### config.mk
export PLATFORM = asap7
export DESIGN_NAME = usr_serial_ctrl_flat
export DESIGN_NICKNAME = d
export VERILOG_FILES = /design/src/rtl/usr_serial_ctrl_if.sv /design/src/rtl/usr_serial_ctrl.sv /design/src/flat_wrapper.sv
export SDC_FILE = /design/constraint.sdc
export NUM_CORES = 1
export LEC_CHECK = 0
export BUFFER_PORTS_ARGS = -buffer_cell BUFx2_ASAP7_75t_R
export CAP_MARGIN = 20
export CORE_UTILIZATION = 47
export CORNER = WC
export CTS_BUF_LIST = BUFx4_ASAP7_75t_R
export CTS_CLUSTER_DIAMETER = 5
export DETAILED_ROUTE_END_ITERATION = 10
export HOLD_SLACK_MARGIN = 8.0
export PLACE_DENSITY_LB_ADDON = 0.12
export SYNTH_ARGS = -nofsm -noshare
export SYNTH_HDL_FRONTEND = slang
export SYNTH_SLANG_ARGS = --single-unit
### constraint.sdc
# times in ps, capacitances in fF
create_clock -name clk -period 320 [get_ports clk]
set_input_delay 16 -clock clk [delete_from_list [all_inputs] [get_ports clk]]
set_output_delay 16 -clock clk [all_outputs]
set_load 2 [all_outputs]
### src/rtl/usr_serial_ctrl_if.sv
// usr_serial_ctrl_if
// Command handshake between a producer of transmit words and usr_serial_ctrl.
//   cmd_valid : producer offers a transfer
//   cmd_ready : controller can accept (idle)
//   cmd_data  : word to transmit
//   cmd_dir   : 0 = LSB-first, 1 = MSB-first
// master modport is the producer side; slave modport is the controller side.
interface usr_serial_ctrl_if #(
    parameter int WIDTH = 8
);
    logic             cmd_valid;
    logic             cmd_ready;
    logic [WIDTH-1:0] cmd_data;
    logic             cmd_dir;

    modport master (
        output cmd_valid,
        output cmd_data,
        output cmd_dir,
        input  cmd_ready
    );

    modport slave (
        input  cmd_valid,
        input  cmd_data,
        input  cmd_dir,
        output cmd_ready
    );
endinterface

### src/rtl/usr_serial_ctrl.sv
// usr_serial_ctrl
// Sequencer for an external 8-bit universal shift register (USR). A word is
// accepted over the cmd handshake, parallel-loaded into the USR, then shifted
// out one bit per shift_en strobe while the serial input is shifted in. The
// word left in the USR after WIDTH shifts is published on rx_data with a
// single-cycle rx_valid pulse.
// Ports:
//   clk, reset          : clock, asynchronous active-high reset
//   cmd                 : command handshake (slave side)
//   shift_en            : bit-rate strobe
//   abort               : synchronous abort of the current transfer
//   ser_in / ser_out    : serial receive / transmit bit
//   ser_valid           : ser_out is consumed this cycle
//   usr_q               : USR parallel output
//   usr_sel             : USR mode (00 hold, 01 right, 10 left, 11 load)
//   usr_pin             : USR parallel load data
//   usr_lin / usr_rin   : USR left-shift / right-shift serial inputs
//   rx_data / rx_valid  : last received word and its update strobe
//   busy                : a transfer is in progress
module usr_serial_ctrl #(
    parameter int WIDTH = 8,
    parameter int CNT_W = 4
) (
    input  logic             clk,
    input  logic             reset,
    usr_serial_ctrl_if.slave cmd,
    input  logic             shift_en,
    input  logic             abort,
    input  logic             ser_in,
    output logic             ser_out,
    output logic             ser_valid,
    input  logic [WIDTH-1:0] usr_q,
    output logic [1:0]       usr_sel,
    output logic [WIDTH-1:0] usr_pin,
    output logic             usr_lin,
    output logic             usr_rin,
    output logic [WIDTH-1:0] rx_data,
    output logic             rx_valid,
    output logic             busy
);

    localparam logic [1:0] IDLE  = 2'd0;
    localparam logic [1:0] LOAD  = 2'd1;
    localparam logic [1:0] SHIFT = 2'd2;
    localparam logic [1:0] DONE  = 2'd3;

    localparam logic [1:0] SEL_HOLD  = 2'b00;
    localparam logic [1:0] SEL_RIGHT = 2'b01;
    localparam logic [1:0] SEL_LEFT  = 2'b10;
    localparam logic [1:0] SEL_LOAD  = 2'b11;

    localparam logic [CNT_W-1:0] LAST_CNT = CNT_W'(WIDTH - 1);

    logic [1:0]       state_q, state_d;
    logic [CNT_W-1:0] cnt_q, cnt_d;
    logic             dir_q, dir_d;
    logic [WIDTH-1:0] pin_q, pin_d;
    logic [WIDTH-1:0] rx_data_q, rx_data_d;
    logic             cmd_ready_w;

    // Next-state and output decode. Every output defaults to its idle value so
    // that abort, gap cycles and reset all present a quiet USR interface.
    always_comb begin
        state_d     = state_q;
        cnt_d       = cnt_q;
        dir_d       = dir_q;
        pin_d       = pin_q;
        rx_data_d   = rx_data_q;
        usr_sel     = SEL_HOLD;
        ser_out     = 1'b0;
        ser_valid   = 1'b0;
        usr_lin     = 1'b0;
        usr_rin     = 1'b0;
        rx_valid    = 1'b0;
        busy        = 1'b1;
        cmd_ready_w = 1'b0;

        case (state_q)
            IDLE: begin
                busy        = 1'b0;
                cmd_ready_w = 1'b1;
                if (cmd.cmd_valid) begin
                    pin_d   = cmd.cmd_data;
                    dir_d   = cmd.cmd_dir;
                    state_d = LOAD;
                end
            end
            LOAD: begin
                if (abort) begin
                    state_d = IDLE;
                end else begin
                    usr_sel = SEL_LOAD;
                    cnt_d   = '0;
                    state_d = SHIFT;
                end
            end
            SHIFT: begin
                if (abort) begin
                    state_d = IDLE;
                end else if (shift_en) begin
                    // MSB-first shifts left so bit WIDTH-1 leaves and ser_in
                    // enters at bit 0; LSB-first is the mirror image.
                    usr_sel   = dir_q ? SEL_LEFT : SEL_RIGHT;
                    ser_valid = 1'b1;
                    ser_out   = dir_q ? usr_q[WIDTH-1] : usr_q[0];
                    usr_lin   = dir_q ? ser_in : 1'b0;
                    usr_rin   = dir_q ? 1'b0 : ser_in;
                    cnt_d     = cnt_q + 1'b1;
                    if (cnt_q == LAST_CNT) begin
                        state_d = DONE;
                    end
                end
            end
            DONE: begin
                if (abort) begin
                    state_d = IDLE;
                end else begin
                    rx_data_d = usr_q;
                    rx_valid  = 1'b1;
                    state_d   = IDLE;
                end
            end
            default: begin
                state_d = IDLE;
            end
        endcase
    end

    // State and datapath registers.
    always_ff @(posedge clk or posedge reset) begin
        if (reset) begin
            state_q   <= IDLE;
            cnt_q     <= '0;
            dir_q     <= 1'b0;
            pin_q     <= '0;
            rx_data_q <= '0;
        end else begin
            state_q   <= state_d;
            cnt_q     <= cnt_d;
            dir_q     <= dir_d;
            pin_q     <= pin_d;
            rx_data_q <= rx_data_d;
        end
    end

    assign cmd.cmd_ready = cmd_ready_w;
    assign usr_pin       = pin_q;
    assign rx_data       = rx_data_q;

endmodule
### src/flat_wrapper.sv
// flat-port wrapper written by rule: the top's interface ports become plain ports
module usr_serial_ctrl_flat 
#(
    parameter int WIDTH = 8,
    parameter int CNT_W = 4
)
  (clk, reset, shift_en, abort, ser_in, ser_out, ser_valid, usr_q, usr_sel, usr_pin, usr_lin, usr_rin, rx_data, rx_valid, busy, cmd_cmd_valid, cmd_cmd_data, cmd_cmd_dir, cmd_cmd_ready);
  usr_serial_ctrl_if #(.WIDTH(WIDTH)) cmd_i ();
  input  logic clk;
  input  logic reset;
  input  logic shift_en;
  input  logic abort;
  input  logic ser_in;
  output logic ser_out;
  output logic ser_valid;
  input  logic [WIDTH-1:0] usr_q;
  output logic [1:0] usr_sel;
  output logic [WIDTH-1:0] usr_pin;
  output logic usr_lin;
  output logic usr_rin;
  output logic [WIDTH-1:0] rx_data;
  output logic rx_valid;
  output logic busy;
  input wire logic [$bits(cmd_i.cmd_valid)-1:0] cmd_cmd_valid;
  input wire logic [$bits(cmd_i.cmd_data)-1:0] cmd_cmd_data;
  input wire logic [$bits(cmd_i.cmd_dir)-1:0] cmd_cmd_dir;
  output wire logic [$bits(cmd_i.cmd_ready)-1:0] cmd_cmd_ready;
  assign cmd_i.cmd_valid = cmd_cmd_valid;
  assign cmd_i.cmd_data = cmd_cmd_data;
  assign cmd_i.cmd_dir = cmd_cmd_dir;
  assign cmd_cmd_ready = cmd_i.cmd_ready;
  usr_serial_ctrl #(.WIDTH(WIDTH), .CNT_W(CNT_W)) u_core (.clk(clk), .reset(reset), .cmd(cmd_i), .shift_en(shift_en), .abort(abort), .ser_in(ser_in), .ser_out(ser_out), .ser_valid(ser_valid), .usr_q(usr_q), .usr_sel(usr_sel), .usr_pin(usr_pin), .usr_lin(usr_lin), .usr_rin(usr_rin), .rx_data(rx_data), .rx_valid(rx_valid), .busy(busy));
endmodule
# Yosys cells after proc, flatten, opt, wreduce, memory -nomap -nowiden
# Cells that the tools add are included.
# word_totals
regBits,23
in_bits,23
out_inout_bits,25
# op_classes
n_addsub,1
eq_ne,10
muxes,34
bitwise_logic,1
n_reduce_logical,6
# ops
op,n
$mux 1,19
$mux 2,9
$mux 4,3
$ne 2x2->1 const B,4
$pmux 2 s4,1
$pmux 4 s2,1
$add 4x1->4 const B,1
$eq 2x2->1 const B,2
$eq 4x3->1 const B,1
$pmux 2 s2,1
$reduce_and 2->1,2
$reduce_and 4->1,1
$ne 3x2->1 const B,1
$ne 3x3->1 const B,1
$reduce_and 3->1,1
$eq 2x1->1 const B,1
$logic_not 2->1,1
$reduce_bool 2->1,1
$not 1->1,1

# Logic depth before layout (Yosys ltp)
# Gate-level depths: netlist (run 1).
# logic_depth
word_depth,5
ltp_mapped,6

# Worst setup path before layout (run 1)
# No wires, ideal clock.
# synth_path
kind,reg2reg
start,register u_core.cnt_q[0]
end,register u_core.state_q[0]
setup_ps,38.3
t_arrival_ps,276.8
required_ps,281.7
slack_ps,4.9
path_stages_with_launch,4
period_less_slack_ps,315.1
path_cell_list,DFFASRHQNx1 -> OR3x1 -> OR5x2 -> AOI21x1
# synth_between
elab_chain_cells,3
# synth_lines
item,line,source
from (decl),usr_serial_ctrl.sv:55,"logic [CNT_W-1:0] cnt_q, cnt_d;"
from (signal assigned),usr_serial_ctrl.sv:139,cnt_q <= cnt_d;
$eq 4x3->1,usr_serial_ctrl.sv:109,if (cnt_q == LAST_CNT) begin
$ne 3x2->1 (no source line),--,
$reduce_and 3->1 (no source line),--,
to (signal assigned),usr_serial_ctrl.sv:138,state_q <= state_d;
to (decl),usr_serial_ctrl.sv:54,"logic [1:0] state_q, state_d;"
# Every way passes these cells.
# A chain may end at the register's enable or synchronous reset.

# Worst setup path in the final report (run 1)
# layout_path
start,register u_core.state_q[0]
end,output usr_lin
# layout_between
elab_chain_cells,2
# layout_lines
item,line,source
$eq 2x2->1,usr_serial_ctrl.sv:78,case (state_q)
$mux 1,usr_serial_ctrl.sv:78,
to (decl),flat_wrapper.sv:19,output logic usr_lin;
# Every way passes these cells.

==> results by group, run 1 <==
Timing
  – Upper clock frequency limit: 2.62 GHz
  – Worst slew margin relative to its limit: 0.566
  – Clock period minus final worst setup slack: ~380 ps
  – Final hold slack: 17.1 ps
  – Post-route setup slack: -62.3 ps
  – Setup repair after global routing missed its margin: true
  – Transition time at the pin with the least slew margin: ~140 ps
  – Period utilisation layout: 1.19
  – Max Slew Vio Count: 0
  – Setup violations, final: 21
  – Setup clock skew after layout: around 3.9 ps
  – Number of hold-slack violations in the final timing report: 0

Yosys
  – Average size of a mapped cell: ~0.14 um^2
  – Most used flip-flop cell after synthesis: DFFASRHQNx1
  – Post-synth ARST share: 1.00
  – Most instantiated cells after synthesis: INVx1, DFFASRHQNx1, OA21x2, AO21x1, OR2x2
  – Synthesized netlist cell count: approximately 130
  – Netlist Area Pre-Place: 17.5 um^2
  – Count leader, synth: INVx1
  – Library cell with the largest summed area after synthesis: DFFASRHQNx1
  – Number of distinct library cell variants in the gate-level netlist after synthesis: 21
  – Portion of the post-synthesis area used by sequential elements: 0.498
  – Top cells by area in the synthesized netlist: DFFASRHQNx1, OA21x2, AO21x1, INVx1, OR2x2
  – Register bit count reported by yosys: 23
  – Number of synthesis warnings: 1
  – Top-area cell type share of the netlist area: 0.498

Worst setup path
  – Startpoint class of the critical path: flop
  – Required time at the endpoint of the critical path: ~300 ps
  – R2r worst-path depth: 6
  – Largest driver fanout on the critical path: 4
  – Data arrival time of the critical path: 366 ps
  – Start-to-end type of the worst setup path: flop to primary output
  – CP endpoint kind: primary output

Clock network
  – TritonCTS sink count: 23
  – Depth of the CTS H-tree: 1
  – Clock-pin slew reported for the worst setup and hold paths after clock tree synthesis: ~38 ps
  – Buffer levels on the longest clock path: 2
  – Clock latency on the worst-skew pair: around 76 ps
  – Clock tree from TritonCTS: done
  – CTS root buf: BUFx4
  – TritonCTS Buffers: 3

Cells and area
  – Number of nets at the end of the flow: approximately 270
  – Diode insertion count for antenna repair: 0
  – P&R area growth vs syn: 63.2%
  – Fraction of layout cells with a size suffix above 1: 0.608

Flow run
  – Max-cap violations: 0

Die
  – Area of the core: approximately 36 um^2
  – Total Die Area: 65.6 um^2
  – Top-level I/O count: 48
  – Die outline width: about 8.1 um
  – Number of standard-cell rows in the floorplan: 22
  – Initial core utilization: 0.487
  – Vert. Die Dim: 8.10 um

GRT
  – Via count of the first global-routing pass: between 1500 and 2000
  – Maximum number of pins on one net before global-route repair: 14
  – First-pass GRT wire length: 714 um
  – Overflow left after global routing: 0
  – Total Routing Usage GR: 0.0838

Routing
  – Total wire length: approximately 450 um
  – Average wire per standard cell: ~1.5 um
  – Detailed Route Iter0 Violations: 16
  – Number of remaining DRC errors: 0
  – Detailed-route via count: between 1500 and 2000
  – Remaining number of nets flagged by the antenna check after routing: 0
  – Via-per-instance ratio: roughly 5.6
  – Length of the first detailed-routing pass in iterations: 4

Outcome
  – Violated checks: setup timing
  – Outcome: finished, violations left

Place
  – Pre-CTS setup slack: -8.02 ps
  – Post-DP HPWL: between 200 and 300 um
  – Port bufs: 47
  – Routability Congestion: 0.507

Pwr
  – Ratio of total power to cell area: about 8800 nW/um^2
  – Peak VDD IR: 3920 uV
  – Pleak: between 0.3 and 0.4 uW

Min path
  – Min-Delay Path Class: input port to async pin
-- metal layers --
| metal | up-vias | GRT usage | wire (um) |
|---|---|---|---|
| M3 | 117 | 0.167 | 231 |
| M5 | 0 | 0.0413 | 29 |
| M1 | 628 | - | - |
| M7 | - | 0 | 0 |
| M6 | 0 | 0 | 0 |
| M2 | 852 | 0.174 | 148 |
| M4 | 35 | 0.0306 | 42 |
-- worst max-delay path: stages, from the launching register on --
cell and delay [ps]:
DFFASRHQNx1 101, INVx2 26, OR4x2 71, INVx2 22
AND3x1 40, BUFx3 31
-- layout by cell type, fill, tap and decap left out, types with 3 or more instances in the layout --
| cell type | count |
|---|---|
| OR3x1 | 6 |
| DFFASRHQNx1 | 23 |
| AO21x1 | 12 |
| OA21x2 | 20 |
| BUFx6f | 11 |
| NAND2x2 | 3 |
| OR2x2 | 8 |
| BUFx2 | 81 |
| TIEHIx1 | 23 |
| AOI21x1 | 4 |
| BUFx4 | 4 |
| INVx1 | 21 |
| INVx2 | 3 |
| BUFx3 | 11 |
-- cell families (layout without fill, tap and decap cells) --
group           Yosys count  in the layout  share of synthesized area
simple gates             30             30                      0.157
buf+inv                  33            134                      0.108
flops                    23             23                      0.498
other cells               1             23                    0.00250
compound gates           40             40                      0.235
-- power breakdown --
group	switching, uW	total [uW]	internal (uW)
sequential	7.90	95.7	87.8
clock	20.1	37.7	17.6
combinational	55.1	119	63.8
-- area by class of cell --
class / count / area [um^2]
repair buffers: 104 / 8.73
inverters: 26 / 1.25
tie cells: 23 / 1.01
fillers: 161 / 7.38
flip-flops and latches: 23 / 8.72
well taps: 44 / 1.28
clock buffers: 4 / 0.408
multi-input cells: 70 / 7.14
-- repair_timing --
| item | CTS | global route |
|---|---|---|
| setup buffers | 12 | 9 |
| hold endpoints to repair | 29 | 0 |
| hold buffers | 32 | 0 |
| setup endpoints to repair | 23 | 26 |
| gates resized for setup | 29 | 24 |
| pin swaps | 9 | 11 |
-- state kept, by name (all words and copies together) (netlist names) --
register	count
u_core.usr_pin	8
u_core.cnt_q	4
u_core.rx_data	8
u_core.state_q	2
u_core.dir_q	1
-- per-stage QoR --
stage | util | setup TNS, ps | power (uW) | cell area (um^2) | std cells
6_report | 0.795 | -744 | 253 | 28.5 | 294
5_1_grt | 0.795 | -893 | 260 | 28.5 | 294
4_1_cts | 0.765 | -633 | 244 | 27.5 | 289
3_5_place_dp | 0.642 | -46.6 | 195 | 23.1 | 241
3_3_place_gp | 0.642 | -3.62 | 193 | 23.1 | 241
2_1_floorplan | - | 0 | 164 | 18.5 | 149
-- final timing paths --
path                                    from           endpoint  slack [ps]
max                        u_core.state_q[0]            usr_lin         -62
min                                    reset  u_core.rx_data[1]          17
max reg2reg                u_core.state_q[1]  u_core.rx_data[2]         -30
min reg2reg                  u_core.cnt_q[3]    u_core.cnt_q[3]          86
max in group asynchronous              reset  u_core.usr_pin[6]         188
min in group clk                    usr_q[5]  u_core.rx_data[5]          18
Note: power is estimated with default switching activity, not from simulation.
==> inputs of run 2 (changes only) <==
--- a/config.mk
+++ b/config.mk
@@ -5,13 +5,13 @@
 export SDC_FILE = /design/constraint.sdc
 export NUM_CORES = 1
 export LEC_CHECK = 0
-export BUFFER_PORTS_ARGS = -buffer_cell BUFx2_ASAP7_75t_R
 export CAP_MARGIN = 20
-export CORE_UTILIZATION = 47
+export CORE_UTILIZATION = 58
 export CORNER = WC
 export CTS_BUF_LIST = BUFx4_ASAP7_75t_R
 export CTS_CLUSTER_DIAMETER = 5
 export DETAILED_ROUTE_END_ITERATION = 10
+export DONT_BUFFER_PORTS = 1
 export HOLD_SLACK_MARGIN = 8.0
 export PLACE_DENSITY_LB_ADDON = 0.12
 export SYNTH_ARGS = -nofsm -noshare
==> run 2 against run 1 <==
Compared with the run above: the run still ends with setup timing unresolved; final cell count is 11% lower; combinational power down 21%; routed wire length decreased by 0.22%; largest cell class is now registers; critical path type unchanged; clock skew is 0.53 ps higher; critical path depth fell by 1; critical endpoint is now usr_sel[0]; register-to-register slack worse by 14 ps; hold slack worse by 3.5 ps; sequential power barely moved; clock power is 9.0% lower; die area down 14%; first-iteration DRC count grew 6.3%; non-clock buffer count down 29.
==> results by group, run 2 (synthesized netlist as in run 1, its figures left out) <==
Outcome
  – Outcome: finished, violations left
  – Violated checks: setup timing

Cells and area
  – P&R area growth vs syn: 48.3%
  – Number of nets at the end of the flow: between 200 and 250
  – Non-filler cells, final: 261
  – Diode insertion count for antenna repair: 0
  – End-of-flow core utilization: 0.881
  – Area of combinational cells with multiple inputs: between 7 and 8 um^2
  – Final non-filler cell area: about 26 um^2
  – Fraction of layout cells with a size suffix above 1: 0.566
  – Sequential cell area in the final layout: 8.72 um^2
  – Highest-count cells in the layout ignoring fill and taps: BUFx2, DFFASRHQNx1, TIEHIx1
  – Commonest non-fill, non-tap cell in the layout: BUFx2
  – Fill cells: between 100 and 150

GRT
  – Overflow left after global routing: 0
  – First-pass GRT wire length: ~710 um
  – Via count of the first global-routing pass: between 1000 and 1500
  – Total Routing Usage GR: 0.0968
  – Maximum number of pins on one net before global-route repair: 14

Pwr
  – Total power consumption of the routed design: about 220 uW
  – Switching power of the nets: 78.1 uW
  – Relative contribution of sequential cells to total power: 0.428
  – Pleak: ~0.29 uW
  – Clock share of power: 0.153
  – Ratio of total power to cell area: roughly 8600 nW/um^2
  – Sw Share: 0.349
  – Peak VDD IR: between 7000 and 8000 uV
  – Combinational share of power: 0.419
  – Int Pwr: 145 uW

Timing
  – Setup repair after global routing missed its margin: true
  – Max Slew Vio Count: 0
  – Final total negative setup slack: -552 ps
  – Number of hold-slack violations in the final timing report: 0
  – Period utilisation layout: 1.17
  – Clock period minus final worst setup slack: around 370 ps
  – Upper clock frequency limit: about 2.7 GHz
  – Worst slew margin relative to its limit: 0.692
  – Setup violations, final: 29
  – Post-route setup slack: -53.9 ps
  – Setup clock skew after layout: 4.41 ps
  – Transition time at the pin with the least slew margin: 98.7 ps

Worst setup path
  – Startpoint class of the critical path: flop
  – Data arrival time of the critical path: between 300 and 400 ps
  – Start-to-end type of the worst setup path: flop to primary output
  – Buffer and inverter count on the worst path: 1
  – Critical-path top delay cell: DFFASRHQNx1
  – Required time at the endpoint of the critical path: roughly 300 ps
  – CP endpoint kind: primary output
  – Cell family contributing the most delay on the critical path: flip-flops
  – Largest driver fanout on the critical path: 4
  – List of cells traversed by the critical path: BUFx3 > OR3x1 > OA21x2 > NOR2x2
  – Delay of the slowest cell on the worst path: ~110 ps

Place
  – Instance area after placement: approximately 20 um^2
  – Port bufs: 0
  – Total placed cells including tap cells: between 150 and 200
  – Routability Congestion: 0.506
  – Post-DP HPWL: approximately 260 um

Clock network
  – CTS root buf: BUFx4
  – Buffer levels on the longest clock path: 2
  – Clock-pin slew reported for the worst setup and hold paths after clock tree synthesis: 37 ps
  – Clock latency on the worst-skew pair: roughly 77 ps
  – Clock tree from TritonCTS: done
  – TritonCTS sink count: 23
  – TritonCTS Buffers: 3
  – Depth of the CTS H-tree: 1

Die
  – Vert. Die Dim: ~7.5 um
  – Top-level I/O count: 48
  – Total Die Area: about 56 um^2
  – Area of the core: about 29 um^2
  – Number of standard-cell rows in the floorplan: 20
  – Initial core utilization: 0.594
  – Die outline width: about 7.5 um

Routing
  – Detailed-route via count: 1533
  – Total wire length: roughly 450 um
  – Average wire per standard cell: roughly 1.7 um
  – Detailed Route Iter0 Violations: 17
  – Remaining number of nets flagged by the antenna check after routing: 0
  – Via-per-instance ratio: 5.87
  – Routed wl M3: 234 um
  – Length of the first detailed-routing pass in iterations: 3
  – M4 routed WL: a little over 50 um
  – Number of remaining DRC errors: 0
  – Sum of routed wire segments on M2: between 100 and 150 um

Min path
  – Min-Delay Path Class: input port to flop

Flow run
  – Max-cap violations: 0
## run 2: cell types whose count changed in the layout (fill, tap and decap cells not counted), moves of 2 or more
cell	previous run	this run
NOR2x1	2	0
BUFx3	11	6
AND3x4	0	2
BUFx2	81	61
AND3x1	2	0
BUFx6f	11	7
NOR2x2	0	2
## run 2: power groups by stage
stage | Combinational (uW) | Clock [uW] | Sequential [uW]
2_1_floorplan | 66.7 | 0 | 96.9
3_3_place_gp | 73.4 | 0 | 97.6
3_5_place_dp | 74.4 | 0 | 97.9
4_1_cts | 89.6 | 34.1 | 95.5
5_1_grt | 97.2 | 35.8 | 96.8
6_report | 93.7 | 34.3 | 95.8
## run 2: tightest hold or removal path, delay by kind of cell
family	cells	cell delay (ps)
AO/OA/AOI/OAI	1	18
buffers and inverters	3	83
## run 2: area by class of cell
class,count,share of cell area
Multi-Input combinational cell,70,0.284
Clock inverter,1,0.00225
Timing Repair Buffer,75,0.235
Tap cell,40,0.0449
Inverter,26,0.0466
Tie cell,23,0.0388
Clock buffer,3,0.0118
Sequential cell,23,0.336
## run 2: final timing paths
| kind | startpoint | endpoint | slack (ps) | cells after the start |
|---|---|---|---|---|
| setup / recovery | u_core.state_q[1] | usr_sel[0] | -54 | 4 |
| hold / removal | abort | u_core.state_q[1] | 14 | 4 |
| setup reg to reg | u_core.state_q[1] | u_core.cnt_q[2] | -44 | 7 |
| hold reg to reg | u_core.cnt_q[3] | u_core.cnt_q[3] | 83 | 1 |
| max in group asynchronous | reset | u_core.rx_data[1] | 258 | 5 |
| min in group asynchronous | reset | u_core.cnt_q[1] | 30 | 5 |
## run 2: metal layers
| layer | part of all wire | GRT usage |
|---|---|---|
| M7 | 0 | 0 |
| M4 | 0.11 | 0.0363 |
| M3 | 0.52 | 0.207 |
| M6 | 0 | 0 |
| M2 | 0.33 | 0.196 |
| M5 | 0.040 | 0.0333 |
## run 2: repair_timing
action,CTS,global route
pin swaps,3,7
hold buffers,53,0
setup buffers,9,4
gates resized for setup,12,18
hold endpoints to repair,33,0
setup endpoints to repair,10,30
## run 2: stage by stage
stage          worst slack [ps]  hold WS (ps)
3_5_place_dp              -6.86          7.31
5_1_grt                   -57.2          15.3
4_1_cts                   -46.3          8.91
3_3_place_gp              0.247          7.87
6_report                  -53.9          13.6
2_1_floorplan              4.89          30.8
==> inputs of run 3 (changes only) <==
--- a/config.mk
+++ b/config.mk
@@ -5,7 +5,8 @@
 export SDC_FILE = /design/constraint.sdc
 export NUM_CORES = 1
 export LEC_CHECK = 0
-export CAP_MARGIN = 20
+export ABC_AREA = 1
+export CAP_MARGIN = 10
 export CORE_UTILIZATION = 58
 export CORNER = WC
 export CTS_BUF_LIST = BUFx4_ASAP7_75t_R
==> run 3 against run 2 <==
Compared with the run above: the run still ends with setup timing unresolved; final cell count grew 5.0%; non-clock buffer count grew 2; via count grew 5.9%; sequential share of layout area shrank 1.4 points; die area grew 4.3%; clock-buffer cell count grew 1; core utilization grew 1.3 points; clock skew shrank 1.5 ps; critical path type unchanged; largest power group is now combinational cells.
==> results by group, run 3 <==
Outcome
  – Outcome: finished, violations left
  – Violated checks: setup timing

Yosys
  – Average size of a mapped cell: around 0.14 um^2
  – Post-synth ARST share: 1.00
  – Synthesized netlist cell count: approximately 140
  – Register bit count reported by yosys: 23
  – Xor/xnor cell area share of the yosys netlist: 0.00865
  – Netlist Area Pre-Place: approximately 19 um^2
  – Top-area cell type share of the netlist area: 0.470
  – Top cells by area in the synthesized netlist: DFFASRHQNx1, INVx1, OAI21x1, AND3x1, AO21x1
  – Largest family of logic cells by synthesized area: simple AND/OR/NAND/NOR gates
  – Number of distinct library cell variants in the gate-level netlist after synthesis: 22
  – Fraction of the mapped netlist area in compound gates: 0.186
  – Most instantiated cells after synthesis: INVx1, DFFASRHQNx1, AND3x1, AO21x1, NAND2x1
  – Adder-cell area share of the yosys netlist: 0
  – Number of synthesis warnings: 1
  – Portion of the post-synthesis area used by sequential elements: 0.470
  – Most used flip-flop cell after synthesis: DFFASRHQNx1
  – Count leader, synth: INVx1
  – Fraction of the mapped netlist area in simple logic gates: 0.224
  – Library cell with the largest summed area after synthesis: DFFASRHQNx1

Routing
  – Detailed Route Iter0 Violations: 49
  – Via-per-instance ratio: approximately 5.9
  – Detailed-route via count: 1624
  – Length of the first detailed-routing pass in iterations: 2
  – Total wire length: between 400 and 500 um
  – Number of remaining DRC errors: 0
  – Average wire per standard cell: ~1.8 um
  – Remaining number of nets flagged by the antenna check after routing: 0

Clock network
  – CTS root buf: BUFx4
  – TritonCTS sink count: 23
  – Clock tree from TritonCTS: done
  – Clock latency on the worst-skew pair: 74 ps
  – Clock-pin slew reported for the worst setup and hold paths after clock tree synthesis: 36 ps
  – Depth of the CTS H-tree: 1
  – TritonCTS Buffers: 3
  – Buffer levels on the longest clock path: 2

Worst setup path
  – CP endpoint kind: primary output
  – Required time at the endpoint of the critical path: between 300 and 400 ps
  – Data arrival time of the critical path: 346 ps
  – Origin of the worst setup path: u_core.state_q[1]
  – Origin of the critical flop-to-flop path: u_core.state_q[1]
  – Destination of the worst register-to-register timing path: u_core.cnt_q[3]
  – Largest driver fanout on the critical path: 8
  – Critical-path top delay cell: DFFASRHQNx1
  – Setup slack, reg-to-reg: -32 ps
  – Last element of the critical path: ser_out
  – Delay of the slowest cell on the worst path: slightly above 100 ps
  – Start-to-end type of the worst setup path: flop to primary output
  – List of cells traversed by the critical path: BUFx3 > INVx4 > NAND2x2 > NOR2x2 > NAND3x1 > NAND2x1
  – R2r worst-path depth: 9
  – Startpoint class of the critical path: flop

Cells and area
  – Diode insertion count for antenna repair: 0
  – Final non-filler cell area: around 27 um^2
  – Commonest non-fill, non-tap cell in the layout: BUFx2
  – P&R area growth vs syn: 46.3%
  – Sequential cell area in the final layout: approximately 8.7 um^2
  – Fill cells: 102
  – Area of combinational cells with multiple inputs: a little over 8 um^2
  – Number of nets at the end of the flow: 258
  – Highest-count cells in the layout ignoring fill and taps: BUFx2, INVx1, DFFASRHQNx1, TIEHIx1, AO21x1
  – Fraction of layout cells with a size suffix above 1: 0.453

Flow run
  – Max-cap violations: 0

Min path
  – Cell count of the worst hold path: 3
  – Min-Delay Path Class: input port to flop

GRT
  – Via count of the first global-routing pass: 1571
  – Overflow left after global routing: 0
  – First-pass GRT wire length: roughly 750 um
  – Total Routing Usage GR: 0.102
  – Maximum number of pins on one net before global-route repair: 14

Timing
  – Setup violations, final: 22
  – Transition time at the pin with the least slew margin: 104 ps
  – Max Slew Vio Count: 0
  – Period utilisation layout: 1.13
  – Setup clock skew after layout: about 2.9 ps
  – Worst slew margin relative to its limit: 0.676
  – Post-route setup slack: -42.3 ps
  – Number of hold-slack violations in the final timing report: 0
  – Clock period minus final worst setup slack: between 300 and 400 ps
  – Setup repair after global routing missed its margin: true
  – Upper clock frequency limit: approximately 2.8 GHz

Die
  – Die outline width: approximately 7.7 um
  – Vert. Die Dim: 7.65 um
  – Area of the core: just over 30 um^2
  – Total Die Area: between 50 and 60 um^2
  – Top-level I/O count: 48
  – Number of standard-cell rows in the floorplan: 20
  – Initial core utilization: 0.611

Pwr
  – Pleak: roughly 0.29 uW
  – Ratio of total power to cell area: 12800 nW/um^2
  – Peak VDD IR: 9770 uV
  – Total power consumption of the routed design: 348 uW

Place
  – Port bufs: 0
  – Instance area after placement: 20.9 um^2
  – Post-DP HPWL: approximately 270 um
  – Routability Congestion: about 0.48
  – Pre-CTS setup slack: 2.60 ps
==> run 3: cells by family (layout without fill, tap and decap cells) <==
| group | Yosys count | in the layout |
|---|---|---|
| other | 1 | 23 |
| and+or+nand+nor | 43 | 43 |
| DFF | 23 | 23 |
| buffers and inverters | 34 | 111 |
| xor gates and xnor gates | 1 | 1 |
| AOI/OAI and AO/OA | 33 | 33 |
==> run 3: report_power, final <==
| group | total, uW | internal, uW | switching, uW |
|---|---|---|---|
| Combinational | 186 | 83.3 | 103 |
| Sequential | 126 | 107 | 19.0 |
| Clock | 36.3 | 17.6 | 18.7 |
| Total | 348 | 207 | 140 |
==> run 3: area by class of cell <==
| cell class | instances | area share |
|---|---|---|
| clock buffers | 4 | 0.0151 |
| inverters | 30 | 0.0527 |
| multi-input cells | 77 | 0.300 |
| flip-flops and latches | 23 | 0.322 |
| well taps | 40 | 0.0430 |
| tie cells | 23 | 0.0371 |
| repair buffers | 77 | 0.231 |
==> run 3: worst min-delay path by stage <==
| stage | start | to | slack [ps] |
|---|---|---|---|
| floorplan | usr_q[0] | u_core.rx_data[0] | 31 |
| global placement | reset | u_core.usr_pin[3] | 29 |
| detailed placement | reset | u_core.usr_pin[3] | 31 |
| CTS | reset | u_core.usr_pin[3] | 9 |
| global route | cmd_cmd_valid | u_core.usr_pin[3] | 11 |
| finish | cmd_cmd_valid | u_core.usr_pin[3] | 11 |
==> run 3: metal layers <==
metal / part of all wire / track usage / routed length (um) / vias up
M1: - / - / - / 595
M2: 0.30 / 0.216 / 150 / 843
M3: 0.53 / 0.225 / 262 / 156
M4: 0.12 / 0.0212 / 61 / 30
M5: 0.042 / 0.0317 / 21 / 0
M6: 0 / 0 / 0 / 0
M7: 0 / 0 / 0 / -
==> run 3: metrics by stage <==
step	TNS (ps)	std cells	hold slack, ps	util
6_report	-561	274	11.1	0.894
3_3_place_gp	0	202	28.9	0.690
5_1_grt	-692	274	11.1	0.894
3_5_place_dp	0	202	30.8	0.690
4_1_cts	-366	271	9.00	0.881
2_1_floorplan	-9.33	157	30.8	-
==> run 3: critical path: cells and delay by family, from the launching register on <==
kind                   cells  cell delay (ps)
buffers and inverters      2               56
flip-flops                 1              102
AND/OR/NAND/NOR            4              111
==> run 3: what timing repair did <==
item	CTS	global route
setup endpoints to repair	8	23
hold buffers	55	0
gates resized for setup	9	5
hold endpoints to repair	33	0
pin swaps	7	9
setup buffers	10	4
